[config.mk]
export PLATFORM = ihp-sg13g2
export DESIGN_NAME = sparse_encoder_flat
export DESIGN_NICKNAME = d
export VERILOG_FILES = /design/src/rtl/sparse_encoder_if.sv /design/src/rtl/sparse_encoder.sv /design/src/flat_wrapper.sv
export SDC_FILE = /design/constraint.sdc
export NUM_CORES = 1
export LEC_CHECK = 0
export BUFFER_PORTS_ARGS = -buffer_cell sg13g2_buf_1
export CORE_ASPECT_RATIO = 0.75
export CORE_MARGIN = 20
export CORE_UTILIZATION = 50
export CTS_CLUSTER_SIZE = 7
export DETAILED_ROUTE_END_ITERATION = 12
export PLACE_DENSITY = 0.7
export SYNTH_ARGS = -nofsm -noshare
export SYNTH_HDL_FRONTEND = slang
export SYNTH_SLANG_ARGS = --single-unit
[constraint.sdc]
create_clock -name clk -period 2 [get_ports clk]
set_clock_uncertainty 0.2 [all_clocks]
set_input_delay 0.3 -clock clk [delete_from_list [all_inputs] [get_ports clk]]
set_output_delay 0.3 -clock clk [all_outputs]
set_load 0.05 [all_outputs]
[src/rtl/sparse_encoder_if.sv]
// sparse_encoder_if
// Pixel-in / entry-out stream bundle for sparse_encoder.
//   in_valid, pixel_in  : dense pixel stream from the producer
//   in_ready            : encoder can take a pixel this cycle
//   out_valid, out_*    : head entry of the encoder output FIFO
//   out_ready           : consumer takes the head entry this cycle
// Modports:
//   master : producer/consumer side (drives in_valid, pixel_in, out_ready)
//   slave  : encoder side
interface sparse_encoder_if #(
  parameter int word_length = 8,
  parameter int col_length  = 8
);
  logic                          in_valid;
  logic                          in_ready;
  logic signed [word_length-1:0] pixel_in;
  logic                          out_valid;
  logic                          out_ready;
  logic signed [word_length-1:0] out_value;
  logic [col_length-1:0]         out_col;
  logic [col_length-1:0]         out_row;
  logic                          out_last;

  modport master (
    output in_valid, pixel_in, out_ready,
    input  in_ready, out_valid, out_value, out_col, out_row, out_last
  );

  modport slave (
    input  in_valid, pixel_in, out_ready,
    output in_ready, out_valid, out_value, out_col, out_row, out_last
  );
endinterface

[src/rtl/sparse_encoder.sv]
// sparse_encoder
// Converts a raster-order dense frame of signed pixels into a stream of
// {value, col, row} entries for the nonzero pixels. The entry stream of each
// frame is padded with zero entries to a multiple of 4 and its final entry
// carries out_last. A 4-deep FIFO decouples the two streams.
// Ports:
//   clk               : clock, rising edge
//   rst               : synchronous active-high reset
//   bus               : sparse_encoder_if.slave (pixel in / entry out streams)
//   frame_done        : one-cycle pulse once a frame has fully drained
//   feature_valid_num : nonzero count of the last completed frame
//   state_dbg         : current FSM state (SCAN=0, PAD=1, DRAIN=2)
//
// Handshake: a beat transfers on a rising edge where valid and ready are both
// 1. in_ready does not depend on in_valid, and out_valid does not depend on
// out_ready. Once asserted, out_valid and the head entry hold until popped.
module sparse_encoder #(
  parameter int word_length        = 8,
  parameter int col_length         = 8,
  parameter int double_word_length = 16,
  parameter int image_size         = 28
) (
  input  logic                          clk,
  input  logic                          rst,
  sparse_encoder_if.slave               bus,
  output logic                          frame_done,
  output logic [double_word_length-1:0] feature_valid_num,
  output logic [1:0]                    state_dbg
);

  typedef enum logic [1:0] {
    SCAN  = 2'd0,
    PAD   = 2'd1,
    DRAIN = 2'd2
  } state_t;

  localparam logic [col_length-1:0] last_coord = col_length'(image_size - 1);

  state_t state, state_next;

  // Raster position and per-frame nonzero count
  logic [col_length-1:0]         col, row;
  logic [double_word_length-1:0] n_count;

  // One-entry staging register holding the most recent nonzero pixel
  logic                   staged_valid;
  logic [word_length-1:0] staged_value;
  logic [col_length-1:0]  staged_col, staged_row;

  // Pushes into the FIFO this frame, modulo 4 (drives padding and last)
  logic [1:0] push_cnt;

  // Output FIFO
  logic [word_length-1:0] fifo_value [4];
  logic [col_length-1:0]  fifo_col   [4];
  logic [col_length-1:0]  fifo_row   [4];
  logic                   fifo_last  [4];
  logic [1:0]             wr_ptr, rd_ptr;
  logic [2:0]             fifo_count;
  logic                   fifo_full, fifo_empty, fifo_space;

  logic                   in_ready_int;
  logic                   accept, nonzero, frame_end;
  logic                   pop, push;
  logic [word_length-1:0] push_value;
  logic [col_length-1:0]  push_col, push_row;
  logic                   push_last;
  logic                   staged_clear;
  logic                   done_now;

  assign fifo_full  = (fifo_count == 3'd4);
  assign fifo_empty = (fifo_count == 3'd0);
  assign pop        = !fifo_empty && bus.out_ready;
  // A simultaneous pop frees a slot, so a push on a full FIFO is legal then
  assign fifo_space = !fifo_full || pop;

  assign in_ready_int = (state == SCAN) && !fifo_full;
  assign accept       = bus.in_valid && in_ready_int;
  assign nonzero      = (bus.pixel_in != '0);
  assign frame_end    = accept && (col == last_coord) && (row == last_coord);

  assign bus.in_ready  = in_ready_int;
  assign bus.out_valid = !fifo_empty;
  assign bus.out_value = fifo_empty ? '0   : fifo_value[rd_ptr];
  assign bus.out_col   = fifo_empty ? '0   : fifo_col[rd_ptr];
  assign bus.out_row   = fifo_empty ? '0   : fifo_row[rd_ptr];
  assign bus.out_last  = fifo_empty ? 1'b0 : fifo_last[rd_ptr];

  assign state_dbg = state;

  always_ff @(posedge clk) begin
    if (rst) state <= SCAN;
    else     state <= state_next;
  end

  always_comb begin
    state_next   = state;
    push         = 1'b0;
    push_value   = staged_value;
    push_col     = staged_col;
    push_row     = staged_row;
    push_last    = 1'b0;
    staged_clear = 1'b0;
    done_now     = 1'b0;
    case (state)
      SCAN: begin
        // A new nonzero pixel displaces the staged one into the FIFO
        if (accept && nonzero && staged_valid) push = 1'b1;
        if (frame_end) begin
          if (n_count != '0 || nonzero) state_next = PAD;
          else                          state_next = DRAIN;
        end
      end
      PAD: begin
        if (fifo_space) begin
          push = 1'b1;
          if (staged_valid) begin
            staged_clear = 1'b1;
          end else begin
            push_value = '0;
            push_col   = '0;
            push_row   = '0;
          end
          // The push that completes a group of 4 ends the frame
          if (push_cnt == 2'd3) begin
            push_last  = 1'b1;
            state_next = DRAIN;
          end
        end
      end
      DRAIN: begin
        if (fifo_empty) begin
          done_now   = 1'b1;
          state_next = SCAN;
        end
      end
      default: state_next = SCAN;
    endcase
  end

  always_ff @(posedge clk) begin
    if (rst) begin
      col               <= '0;
      row               <= '0;
      n_count           <= '0;
      staged_valid      <= 1'b0;
      staged_value      <= '0;
      staged_col        <= '0;
      staged_row        <= '0;
      push_cnt          <= '0;
      wr_ptr            <= '0;
      rd_ptr            <= '0;
      fifo_count        <= '0;
      frame_done        <= 1'b0;
      feature_valid_num <= '0;
      for (int i = 0; i < 4; i++) begin
        fifo_value[i] <= '0;
        fifo_col[i]   <= '0;
        fifo_row[i]   <= '0;
        fifo_last[i]  <= 1'b0;
      end
    end else begin
      if (accept) begin
        if (col == last_coord) begin
          col <= '0;
          row <= (row == last_coord) ? '0 : row + 1'b1;
        end else begin
          col <= col + 1'b1;
        end
        if (nonzero) begin
          n_count      <= n_count + 1'b1;
          staged_valid <= 1'b1;
          staged_value <= bus.pixel_in;
          staged_col   <= col;
          staged_row   <= row;
        end
      end

      if (staged_clear) staged_valid <= 1'b0;

      if (push) begin
        fifo_value[wr_ptr] <= push_value;
        fifo_col[wr_ptr]   <= push_col;
        fifo_row[wr_ptr]   <= push_row;
        fifo_last[wr_ptr]  <= push_last;
        wr_ptr             <= wr_ptr + 1'b1;
        push_cnt           <= push_cnt + 1'b1;
      end
      if (pop) rd_ptr <= rd_ptr + 1'b1;
      fifo_count <= fifo_count + 3'(push) - 3'(pop);

      frame_done <= done_now;
      if (done_now) begin
        feature_valid_num <= n_count;
        n_count           <= '0;
        staged_valid      <= 1'b0;
        staged_value      <= '0;
        staged_col        <= '0;
        staged_row        <= '0;
        push_cnt          <= '0;
      end
    end
  end

endmodule

[src/flat_wrapper.sv]
// flat-port wrapper written by rule: the top's interface ports become plain ports
module sparse_encoder_flat 
#(
  parameter int word_length        = 8,
  parameter int col_length         = 8,
  parameter int double_word_length = 16,
  parameter int image_size         = 28
)
  (clk, rst, frame_done, feature_valid_num, state_dbg, bus_in_valid, bus_pixel_in, bus_out_ready, bus_in_ready, bus_out_valid, bus_out_value, bus_out_col, bus_out_row, bus_out_last);
  sparse_encoder_if #(.word_length(word_length), .col_length(col_length)) bus_i ();
  input  logic clk;
  input  logic rst;
  output logic frame_done;
  output logic [double_word_length-1:0] feature_valid_num;
  output logic [1:0] state_dbg;
  input wire logic [$bits(bus_i.in_valid)-1:0] bus_in_valid;
  input wire logic [$bits(bus_i.pixel_in)-1:0] bus_pixel_in;
  input wire logic [$bits(bus_i.out_ready)-1:0] bus_out_ready;
  output wire logic [$bits(bus_i.in_ready)-1:0] bus_in_ready;
  output wire logic [$bits(bus_i.out_valid)-1:0] bus_out_valid;
  output wire logic [$bits(bus_i.out_value)-1:0] bus_out_value;
  output wire logic [$bits(bus_i.out_col)-1:0] bus_out_col;
  output wire logic [$bits(bus_i.out_row)-1:0] bus_out_row;
  output wire logic [$bits(bus_i.out_last)-1:0] bus_out_last;
  assign bus_i.in_valid = bus_in_valid;
  assign bus_i.pixel_in = bus_pixel_in;
  assign bus_i.out_ready = bus_out_ready;
  assign bus_in_ready = bus_i.in_ready;
  assign bus_out_valid = bus_i.out_valid;
  assign bus_out_value = bus_i.out_value;
  assign bus_out_col = bus_i.out_col;
  assign bus_out_row = bus_i.out_row;
  assign bus_out_last = bus_i.out_last;
  sparse_encoder #(.word_length(word_length), .col_length(col_length), .double_word_length(double_word_length), .image_size(image_size)) u_core (.clk(clk), .rst(rst), .bus(bus_i), .frame_done(frame_done), .feature_valid_num(feature_valid_num), .state_dbg(state_dbg));
endmodule
# Yosys cells after proc, flatten, opt, wreduce, memory -nomap -nowiden

Memories as Yosys holds them, arrays and structs flattened. A register that Yosys moved wholly into a read port is not among the register bits.
Cells that the tools add are included.

Reduce and logical (&&, ||, !) cells: 24
Multiply operators: 0
Bitwise operators: 0
$add $sub $neg: 8
Eq/ne operators: 10
Div/mod/pow operators: 0
Magnitude comparators: 0
Shift-type cells: 0
Multiplexer cells: 57

Operators by type and width:

| kind                                                 | number |
|---|---|
| 2-to-1 mux 8 bit                                     | 17 |
| 2-to-1 mux 2 bit                                     | 17 |
| OR reduction 8 bit                                   | 3 |
| 2-to-1 mux 1 bit                                     | 21 |
| adder 16 x 1 -> 16 bit (second input constant)       | 1 |
| adder 8 x 1 -> 8 bit (second input constant)         | 2 |
| equality test 8 x 5 -> 1 bit (second input constant) | 2 |
| nonzero test 16 bit                                  | 1 |
| != test 2 x 1 -> 1 bit (second input constant)       | 4 |
| nonzero test 8 bit                                   | 1 |
| logical AND 1 bit                                    | 7 |
| adder 2 x 1 -> 2 bit (second input constant)         | 3 |
| one-hot mux 2 bit (3 select lines)                   | 1 |
| equality test 2 bit (second input constant)          | 2 |
| AND reduction 2 bit                                  | 2 |
| AND reduction 4 bit                                  | 1 |
| adder 3 x 1 -> 3 bit                                 | 1 |
| equality test 3 bit (second input constant)          | 1 |
| logical NOT 3 bit                                    | 1 |
| OR reduction 3 bit                                   | 1 |
| subtractor 3 x 1 -> 3 bit                            | 1 |
| equality test 2 x 1 -> 1 bit (second input constant) | 1 |
| logical NOT 1 bit                                    | 2 |
| logical NOT 2 bit                                    | 1 |
| 4 further kinds                                      | 5 |

Memory bits (writable): 100
Bits in read-only memories: 0
Latch bits: 0
Output and inout port bits: 46
Input bits: 12
Memories: 4
Bits in registers: 85

Memories:

| memory            | depth | bits a word | read ports | clocked after memory_dff | write ports | RTL line             | source |
|---|---|---|---|---|---|---|---|
| u_core.fifo_col   | 4     | 8           | 1          | 1                        | 4           | sparse_encoder.sv:55 | `logic [col_length-1:0] fifo_col [4];` |
| u_core.fifo_row   | 4     | 8           | 1          | 1                        | 4           | sparse_encoder.sv:56 | `logic [col_length-1:0] fifo_row [4];` |
| u_core.fifo_value | 4     | 8           | 1          | 1                        | 4           | sparse_encoder.sv:54 | `logic [word_length-1:0] fifo_value [4];` |
| u_core.fifo_last  | 4     | 1           | 1          | 1                        | 4           | sparse_encoder.sv:57 | `logic fifo_last [4];` |

# Logic depth before layout (Yosys ltp)

Gate-level depths: netlist (run 1).

Depth after elaboration: 13
Depth in mapped cells: 10
Gate-level depth less buffers: 6

# Worst setup path after synthesis (run 1)

Ideal clock, no wire load.

Path type: reg2reg
Start: register u_core.state[0] (netlist: u_core.state_dbg[0])
End: memory u_core.fifo_col[0][0]
Buffers on the path: 3
Slack: 99 ps
Arrival: 1583 ps
Stages on the path, launching flop included: 10
Clock period less this slack: 1901 ps
Required time: 1682 ps
Path through: dfrbpq_1 -> or2_2 -> a21oi_2 -> nand4_1 -> nand2_2 -> buf_8 -> nand3b_1 -> buf_4 -> buf_16 -> mux2_1

RTL lines:

| element                | RTL line             | source |
|---|---|---|
| start, declared        | sparse_encoder.sv:39 | `state_t state, state_next;` |
| start signal, assigned | sparse_encoder.sv:93 | `else state <= state_next;` |
| end, declared          | sparse_encoder.sv:55 |  |

# Worst setup path in the final report (run 1)

Start: input bus_pixel_in[3]
End: register u_core.staged_row[6]

Cells in the longest elaborated chain, start to end: 2

RTL lines:

| element                       | RTL line              | source |
|---|---|---|
| start, declared               | flat_wrapper.sv:17    | `input wire logic [$bits(bus_i.pixel_in)-1:0] bus_pixel_in;` |
| nonzero test 8 bit            | sparse_encoder.sv:79  | `assign nonzero = (bus.pixel_in != '0);` |
| AND reduction 2 bit (no line) | -                     |  |
| end signal, assigned          | sparse_encoder.sv:175 | `staged_row <= row;` |
| end, declared                 | sparse_encoder.sv:48  | `logic [col_length-1:0] staged_col, staged_row;` |

Every way passes these cells.
A chain may end at the register's enable or synchronous reset.

==> results.py, run 1 <==
metrics = {
    "outcome": {
        "status": "finished with violations",
        "violations": "max-fanout violations",
    },
    "critical_path": {
        "cp-endpoint": "u_core.staged_row[6]",
        "slowest_stage": "dlygate4sd3_1",
        "timing.critical_path.cells": "dlygate4sd3_1 -> buf_1 -> nor4_2 -> nand2_1 -> buf_1 -> nand3_1 -> buf_1 -> buf_4 -> buf_1 -> nand2_1 -> a21oi_1",
        "r2r_start": "u_core.fifo_count[1]",
        "r2r_end": "u_core.fifo_col[1][7]",
        "crit_arrival_ns": 1.89,
        "cp-end-kind": "flop",
        "required_ns": 2.05,
        "cp-startpoint": "bus_pixel_in[3]",
        "cp-start-kind": "primary input",
        "rrSetupSlack_ns": 0.18,
        "crit_path_frequent_cell": "buf_1",
        "path_max_fanout": 8,
        "critPathKind": "in2reg",
        "r2r_cells": 7,
        "critical_path.max_stage_delay_ns": 0.36,
    },
    "place": {
        "dp_hpwl_um": 20930,
        "port-buffer-count": 57,
        "place_congestion": 0.4979,
    },
    "timing": {
        "fin_crit_sh_pct": 92.41,
        "slew_violations": 0,
        "relSlewSlack_pct": 87.29,
        "rsz0062_at_grt": "no",
        "finalHoldViolations": 0,
        "finalCriticalPeriod_ns": 1.848,
        "tightestPinTransition_ns": 0.3188,
        "drv_fanout": 1,
        "fmax_mhz": 541.0,
        "setup_viol": 0,
        "holdWs_ns": 0.08415,
        "setup_tns_ns": 0,
    },
    "cts": {
        "clkTransAtPathRegs_ns": 0.03,
        "cts_root_buf": "buf_8",
        "cts_buffers": 49,
        "cts_num_sinks": 187,
        "cts_setup_buffers": 0,
        "htree_num_levels": 5,
        "clock_latency_ns": 0.37,
        "cts_tree": "built",
        "clockBufferDepth": 3,
    },
    "finish": {
        "drive_gt1_share_pct": 9.429,
        "syn_to_final_growth_pct": 22.10,
        "layout.nets": 1165,
        "n_fill_cell": 1563,
        "diodes": 0,
    },
    "pwr": {
        "irDropWorstVdd_mv": 6.475,
        "powerDensity_nw_per_um2": 445.5,
        "p_leak_nw": 897.7,
    },
    "synthesis": {
        "ys_top_cells_by_count": "dfrbpq_1 (187), nor2b_1 (104), mux2_1 (97), nand2_1 (64), nor2_1 (55)",
        "synth_warnings": 1,
        "synth.most_common_cell": "dfrbpq_1",
        "yosysTopAreaCell": "dfrbpq_1",
        "synth_area_leaders": "dfrbpq_1 (55%), mux2_1 (10%), mux4_1 (5.7%)",
        "synth_cell_types": 37,
        "synth_top_area_share_pct": 54.52,
        "ys_seq_elements": 187,
        "synth_seq_area_share_pct": 54.52,
        "synth_area_um2": 16800,
        "netlist_instances": 829,
        "synth_ff_type": "dfrbpq_1",
        "syn_avg_cell_area_um2": 20.27,
    },
    "flow_run": {
        "maxCapViolations": 0,
    },
    "global_routing": {
        "grt_remaining_overflow": 0,
        "grt_max_degree": 17,
        "grt_pass1_vias": 6794,
        "antenna_found_initial": 0,
        "grt_usage_pct": 7.648,
        "grt_pass1_wl_um": 44580,
    },
    "drt": {
        "wirelength_um": 27930,
        "route.detailed.drc": 0,
        "routedWlPerCell_um": 24.16,
        "drt_iter0_drc": 228,
        "ant_nets": 0,
        "drt-pass1-iter-count": 4,
        "vias": 6216,
        "viasPerCell": 5.377,
    },
    "min_path": {
        "hp-class": "in2reg",
    },
    "floorplan": {
        "core_um2": 32730,
        "die_h_um": 198.8,
        "die_x_um": 251.7,
        "start_util_pct": 51.34,
        "dieArea_um2": 50020,
        "rows": 41,
        "num_io_pins": 58,
        "tap_cells": 0,
    },
}
[stage by stage]
step	setup slack [ns]	std cells	utilization [%]	cell area, um2	power, mW
2_1_floorplan	0.09920	1015	-	18150	5.517
3_3_place_gp	0.07115	1093	57.47	18810	5.612
3_5_place_dp	0.03643	1093	57.47	18810	5.615
4_1_cts	0.03501	1156	62.64	20500	9.170
5_1_grt	0.005921	1156	62.68	20520	9.372
6_report	0.1517	1156	62.68	20520	9.141
[worst min-delay path by stage]
| stage | slack (ns) | endpoint | from | depth (start not counted) |
|---|---|---|---|---|
| 3_3_place_gp | 0.09 | u_core.staged_col[3] | u_core.staged_col[3] | 2 |
| 4_1_cts | 0.06 | u_core.col[0] | bus_in_valid | 4 |
| 2_1_floorplan | 0.08 | u_core.staged_row[7] | u_core.staged_row[7] | 2 |
| 5_1_grt | 0.08 | u_core.col[0] | bus_in_valid | 4 |
| 6_report | 0.08 | u_core.col[0] | bus_in_valid | 4 |
| 3_5_place_dp | 0.09 | u_core.staged_col[3] | u_core.staged_col[3] | 2 |
[area by class of cell]
cell class | count | area (um2) | area share (%)
multi-input combinational | 547 | 6713 | 32.72
clock inverter | 5 | 27.22 | 0.1326
timing repair buffer | 153 | 1598 | 7.791
tie | 187 | 1357 | 6.615
inverter | 28 | 152.4 | 0.7428
sequential | 187 | 9165 | 44.67
clock buffer | 49 | 1504 | 7.331
[report_power, final]
part	internal (mW)	switching [mW]
Sequential	5.11	0.0288
Combinational	0.229	0.220
Clock	2.38	1.17
Total	7.72	1.42
[placed cells by master, fill, tap and decap left out, types with 3 or more instances in the layout]
| cell | Yosys | final |
|---|---|---|
| xnor2_1 | 17 | 17 |
| nand4_1 | 10 | 10 |
| mux2_1 | 97 | 97 |
| a22oi_1 | 19 | 19 |
| xor2_1 | 14 | 14 |
| nand2b_1 | 10 | 10 |
| nand3_1 | 14 | 14 |
| nor2b_1 | 104 | 104 |
| buf_1 | 47 | 99 |
| inv_1 | 28 | 33 |
| buf_16 | 4 | 16 |
| and2_1 | 31 | 31 |
| buf_8 | 7 | 52 |
| buf_4 | 5 | 9 |
| nand2_1 | 64 | 64 |
| tiehi | 1 | 187 |
| nor2_1 | 55 | 55 |
| a21oi_1 | 37 | 37 |
| mux4_1 | 25 | 25 |
| nor3_1 | 12 | 11 |
| mux2_2 | 3 | 3 |
| buf_2 | 3 | 17 |
| nor4_1 | 12 | 11 |
| dfrbpq_1 | 187 | 185 |
| o21ai_1 | 6 | 6 |
| dlygate4sd3_1 | 0 | 9 |
[state kept, by name, summed over array words and instances (netlist names), 3 cells and up, named ones only]
register                  count
u_core.staged_col             8
u_core.fifo_row              32
u_core.fifo_last              4
u_core.feature_valid_num     16
u_core.fifo_value            32
u_core.n_count               16
u_core.fifo_col              32
u_core.col                    8
u_core.staged_value           8
u_core.staged_row             8
u_core.row                    8
u_core.fifo_count             3
[worst max-delay path, delay by kind of cell]
kind            cells  cell delay [ns]
buf+inv             6             1.03
compound gates      1             0.08
simple gates        4             0.49
[per-layer routing]
metal   wire (um)  track usage [%]
Metal2      14930            18.07
Metal4        250                0
Metal5          0                0
Metal3      12750            13.01
[cells by family (layout without fill, tap and decap cells)]
logic type,after synthesis,after routing,share of synthesized area (%)
simple gates,326,326,16.87
flops,187,187,54.52
mux,125,125,16.50
buf+inv,94,235,5.594
compound gates,65,65,3.797
xor+xnor,31,31,2.678
other cells,1,187,0.04319
[what timing repair did]
action	in CTS	in global routing
endpoints found under the hold margin	9	0
endpoints found under the setup margin	12	91
hold buffers	9	0
gates resized for setup	3	3
(Power assumes the default switching activity.)
==> run 2: changes to the inputs <==
- PLACE_DENSITY: 0.7 -> 0.73
- clock period: 2 -> 1.64 ns (I/O delays scaled with it)
==> results.py, run 2 (synthesis gave the netlist of run 1 again) <==
metrics = {
    "global_routing": {
        "grt_pass1_vias": 7063,
        "grt_remaining_overflow": 0,
        "grt_max_degree": 17,
        "grt_usage_pct": 8.014,
        "grt_pass1_wl_um": 46870,
        "antenna_found_initial": 0,
    },
    "critical_path": {
        "slowest_stage": "mux4_1",
        "required_ns": 1.19,
        "timing.critical_path.cells": "buf_8 -> buf_2 -> mux4_1 -> nor2b_2 -> buf_8",
        "critical_path.max_stage_delay_ns": 0.24,
        "cp-end-kind": "output pin",
        "path_max_fanout": 7,
        "critPathKind": "reg2out",
        "cp-start-kind": "flop",
        "crit_arrival_ns": 1.19,
        "crit_path_frequent_cell": "buf_8",
    },
    "drt": {
        "drt_iter0_drc": 251,
        "ant_nets": 0,
        "vias": 6566,
        "routedWlPerCell_um": 24.28,
        "wirelength_um": 29720,
        "viasPerCell": 5.364,
        "drt-pass1-iter-count": 4,
        "route.detailed.drc": 0,
    },
    "timing": {
        "tightestPinTransition_ns": 0.2431,
        "rsz0062_at_grt": "yes",
        "slew_violations": 0,
        "finalCriticalPeriod_ns": 1.637,
        "relSlewSlack_pct": 90.30,
        "fmax_mhz": 610.8,
        "setup_viol": 0,
        "fin_crit_sh_pct": 99.83,
        "worst_slack_ns": 0.002776,
        "finalHoldViolations": 0,
        "drv_fanout": 1,
    },
    "flow_run": {
        "maxCapViolations": 0,
    },
    "place": {
        "port-buffer-count": 57,
        "place_area_um2": 19910,
        "place_congestion": 0.4868,
        "dp_hpwl_um": 22120,
        "place_ws_ns": -0.2180,
    },
    "floorplan": {
        "start_util_pct": 51.34,
        "die_h_um": 198.8,
        "dieArea_um2": 50020,
        "rows": 41,
        "die_x_um": 251.7,
        "tap_cells": 0,
        "num_io_pins": 58,
        "core_um2": 32730,
    },
    "cts": {
        "cts_root_buf": "buf_8",
        "cts_buffers": 49,
        "clock_latency_ns": 0.37,
        "cts_tree": "built",
        "htree_num_levels": 5,
        "clkTransAtPathRegs_ns": 0.03,
        "clockBufferDepth": 3,
        "cts_num_sinks": 187,
    },
    "finish": {
        "diodes": 0,
        "final_common_cell": "tiehi",
        "final_cell_mix": "tiehi (187), dfrbpq_1 (181), buf_1 (121), mux2_1 (97), buf_8 (90)",
        "layout.nets": 1232,
        "syn_to_final_growth_pct": 31.57,
        "top_regs": "u_core.fifo_col x32, u_core.fifo_row x32, u_core.fifo_value x32",
        "drive_gt1_share_pct": 15.44,
        "fin_util_pct": 67.54,
        "design_area_um2": 22110,
    },
    "outcome": {
        "status": "finished with violations",
        "violations": "max-fanout violations",
    },
    "pwr": {
        "powerDensity_nw_per_um2": 512.7,
        "p_leak_nw": 831.9,
        "irDropWorstVdd_mv": 17.27,
        "power_mw": 11.34,
    },
    "min_path": {
        "hp-class": "in2reg",
    },
}
run 2: changes by cell type in the layout (fill, tap and decap cells not counted), moves of 2 or more:
cell / delta
a21oi_1: -2
a21oi_2: +2
buf_1: +22
buf_16: +9
buf_2: -3
buf_4: +2
buf_8: +38
dfrbpq_1: -4
dfrbpq_2: +4
nor2_1: -2
nor2_2: +2
nor2b_1: -24
nor2b_2: +24
run 2: path summary, 6_finish.rpt:
check / cells past startpoint / start / to / slack, ns
worst max register to register: 9 / u_core.state_dbg[1] / u_core.n_count[5] / 0.04
worst max-delay path: 5 / flop / bus_out_col[3] / 0.003
worst min-delay path: 4 / bus_in_valid / u_core.col[0] / 0.04
worst min register to register: 2 / u_core.staged_col[7] / u_core.staged_col[7] / 0.09
run 2: worst max-delay path: cells and delay by family (launching register included):
family | cells | cell delay, ns
flip-flops | 1 | 0.18
AND/OR/NAND/NOR | 1 | 0.10
multiplexers | 1 | 0.24
buffers and inverters | 3 | 0.30
run 2: through the flow:
stage / hold slack [ns] / TNS (ns) / instances
global route: 0.02993 / -2.163 / 1224
finish: 0.03647 / 0 / 1224
floorplan: 0.07514 / -14.86 / 1015
CTS: 0.01234 / -0.6425 / 1212
detailed placement: 0.08668 / -22.01 / 1138
global placement: 0.08019 / -18.84 / 1138
run 2: repair_timing:
item,4_1_cts,5_1_grt
resized for setup,26,17
setup buffers,12,12
hold buffers,9,0
hold endpoints to repair,9,0
pin swaps,2,8
setup endpoints to repair,33,147
run 2: routing by layer:
metal / GRT usage, % / vias up / wire (um)
Metal3: 13.46 / 80 / 13210
Metal5: 0 / - / 48
Metal1: - / 3584 / -
Metal4: 0 / 5 / 375
Metal2: 19.14 / 2897 / 16080
run 2: area by class of cell:
cell class	count	area, um2
sequential	187	9172
inverter	28	154.2
fill	1490	10620
clock inverter	5	27.22
multi-input combinational	547	6829
timing repair buffer	220	3057
tie	187	1357
clock buffer	50	1511
run 2: power breakdown:
part | internal, mW | switching [mW]
sequential | 6.23 | 0.0237
clock | 2.91 | 1.43
combinational | 0.409 | 0.331
total | 9.55 | 1.78
==> run 3: changes to the inputs <==
- CORE_MARGIN: 20 -> unset
- REMOVE_ABC_BUFFERS: unset -> 1
==> results.py, run 3 (synthesis gave the netlist of run 1 again) <==
metrics = {
    "floorplan": {
        "rows": 41,
        "core_um2": 32730,
        "tap_cells": 0,
        "die_h_um": 193.8,
        "start_util_pct": 51.34,
        "dieArea_um2": 47800,
        "num_io_pins": 58,
        "die_x_um": 246.7,
    },
    "pwr": {
        "powerDensity_nw_per_um2": 514.4,
        "p_leak_nw": 841.8,
        "irDropWorstVdd_mv": 7.550,
    },
    "finish": {
        "final_common_cell": "tiehi",
        "drive_gt1_share_pct": 15.85,
        "layout.nets": 1220,
        "final_cell_mix": "tiehi (187), dfrbpq_1 (183), buf_1 (102), mux2_1 (97), buf_8 (83)",
        "fin_util_pct": 67.02,
        "syn_to_final_growth_pct": 30.55,
        "top_regs": "u_core.fifo_col x32, u_core.fifo_row x32, u_core.fifo_value x32",
        "diodes": 0,
        "multi_input_area_um2": 6806,
        "seq_area_um2": 9168,
        "n_fill_cell": 1486,
    },
    "critical_path": {
        "timing.critical_path.cells": "buf_16 -> buf_16 -> mux4_1 -> nor2b_2 -> buf_8",
        "critical_path.max_stage_delay_ns": 0.23,
        "r2r_end": "u_core.fifo_row[0][3]",
        "crit_arrival_ns": 1.22,
        "r2r_start": "u_core.state_dbg[1]",
        "slowest_stage": "mux4_1",
        "path_max_fanout": 8,
        "r2r_cells": 8,
        "cp-start-kind": "flop",
        "crit_path_frequent_cell": "buf_16",
        "required_ns": 1.19,
        "critPathKind": "reg2out",
        "rrSetupSlack_ns": 0.09,
        "cp-end-kind": "output pin",
    },
    "min_path": {
        "worstHoldEndpoint": "u_core.n_count[10]",
        "whs_path_depth": 4,
        "hp-class": "in2reg",
        "worstHoldStart": "bus_in_valid",
    },
    "place": {
        "port-buffer-count": 57,
        "dp_hpwl_um": 21940,
        "place_congestion": 0.4668,
    },
    "timing": {
        "setup_tns_ns": -0.1052,
        "worst_slack_ns": -0.02219,
        "setup_viol": 7,
        "fmax_mhz": 601.6,
        "fin_crit_sh_pct": 101.4,
        "drv_fanout": 1,
        "rsz0062_at_grt": "yes",
        "finalCriticalPeriod_ns": 1.662,
        "relSlewSlack_pct": 90.00,
        "finalHoldViolations": 0,
        "slew_violations": 0,
        "tightestPinTransition_ns": 0.2508,
    },
    "global_routing": {
        "grt_max_degree": 17,
        "antenna_found_initial": 0,
        "grt_remaining_overflow": 0,
        "grt_pass1_vias": 7190,
        "grt_pass1_wl_um": 47070,
        "grt_usage_pct": 8.417,
    },
    "outcome": {
        "violations": "max-fanout violations, negative setup slack",
        "status": "finished with violations",
    },
    "cts": {
        "cts_buffers": 49,
        "cts_num_sinks": 187,
        "cts_root_buf": "buf_8",
        "cts_tree": "built",
        "htree_num_levels": 5,
        "clock_latency_ns": 0.38,
        "clockBufferDepth": 3,
        "clkTransAtPathRegs_ns": 0.03,
    },
    "drt": {
        "wirelength_um": 29660,
        "vias": 6558,
        "route.detailed.drc": 0,
        "viasPerCell": 5.415,
        "ant_nets": 0,
        "drt-pass1-iter-count": 4,
        "drt_iter0_drc": 222,
        "routedWlPerCell_um": 24.49,
    },
    "flow_run": {
        "maxCapViolations": 0,
    },
}
[run 3: cell count changes in the layout (fill, tap and decap cells not counted), sizes merged]
cell,change
buf,-13
[run 3: per-layer routing]
layer	up-vias	global-route usage, %	wire length [um]
Metal3	84	14.16	13490
Metal1	3556	-	-
Metal5	-	0	0
Metal4	0	0	401
Metal2	2918	20.22	15770
[run 3: worst max path at each step]
stage	start	end	slack, ns	cells after the start
2_1_floorplan	u_core.state_dbg[0]	u_core.fifo_col[0][7]	-0.99	6
3_3_place_gp	bus_pixel_in[4]	u_core.fifo_row[3][7]	-0.06	9
3_5_place_dp	bus_pixel_in[4]	u_core.fifo_row[3][5]	-0.13	9
4_1_cts	flop	bus_out_col[4]	-0.07	5
5_1_grt	flop	bus_out_col[4]	-0.14	5
6_report	flop	bus_out_col[4]	-0.02	5
[run 3: cell type report]
type | count | area share (%)
timing repair buffer | 208 | 13.32
tie | 187 | 6.187
clock inverter | 5 | 0.1241
inverter | 28 | 0.6948
sequential | 187 | 41.79
multi-input combinational | 547 | 31.03
clock buffer | 49 | 6.857
[run 3: worst max-delay path: cells and delay by family, from the launching register on]
kind	cells	cell delay, ns
and+or+nand+nor	1	0.14
DFF	1	0.20
muxes	1	0.23
buffers and inverters	3	0.27
[run 3: repair_timing]
item	4_1_cts	5_1_grt
resized for setup	44	29
endpoints found under the hold margin	10	0
pin swaps	1	7
setup buffers	2	13
setup endpoints to repair	118	132
hold buffers	9	0
[run 3: power breakdown]
group          switching [mW]  internal [mW]
logic                   0.323          0.385
clock network            1.41           2.90
registers              0.0228           6.23
[run 3: metrics by stage]
stage	hold WS [ns]	cells	setup WS, ns	power, mW	cell area [um2]
after floorplan	0.07662	949	-0.9938	6.684	17370
after global placement	0.08337	1131	-0.05625	6.880	19710
after detailed placement	0.08800	1133	-0.1256	6.887	19730
after CTS	0.04439	1198	-0.06923	11.27	21670
after global routing	0.01466	1211	-0.1377	11.57	21940
final	0.04572	1211	-0.02219	11.28	21940
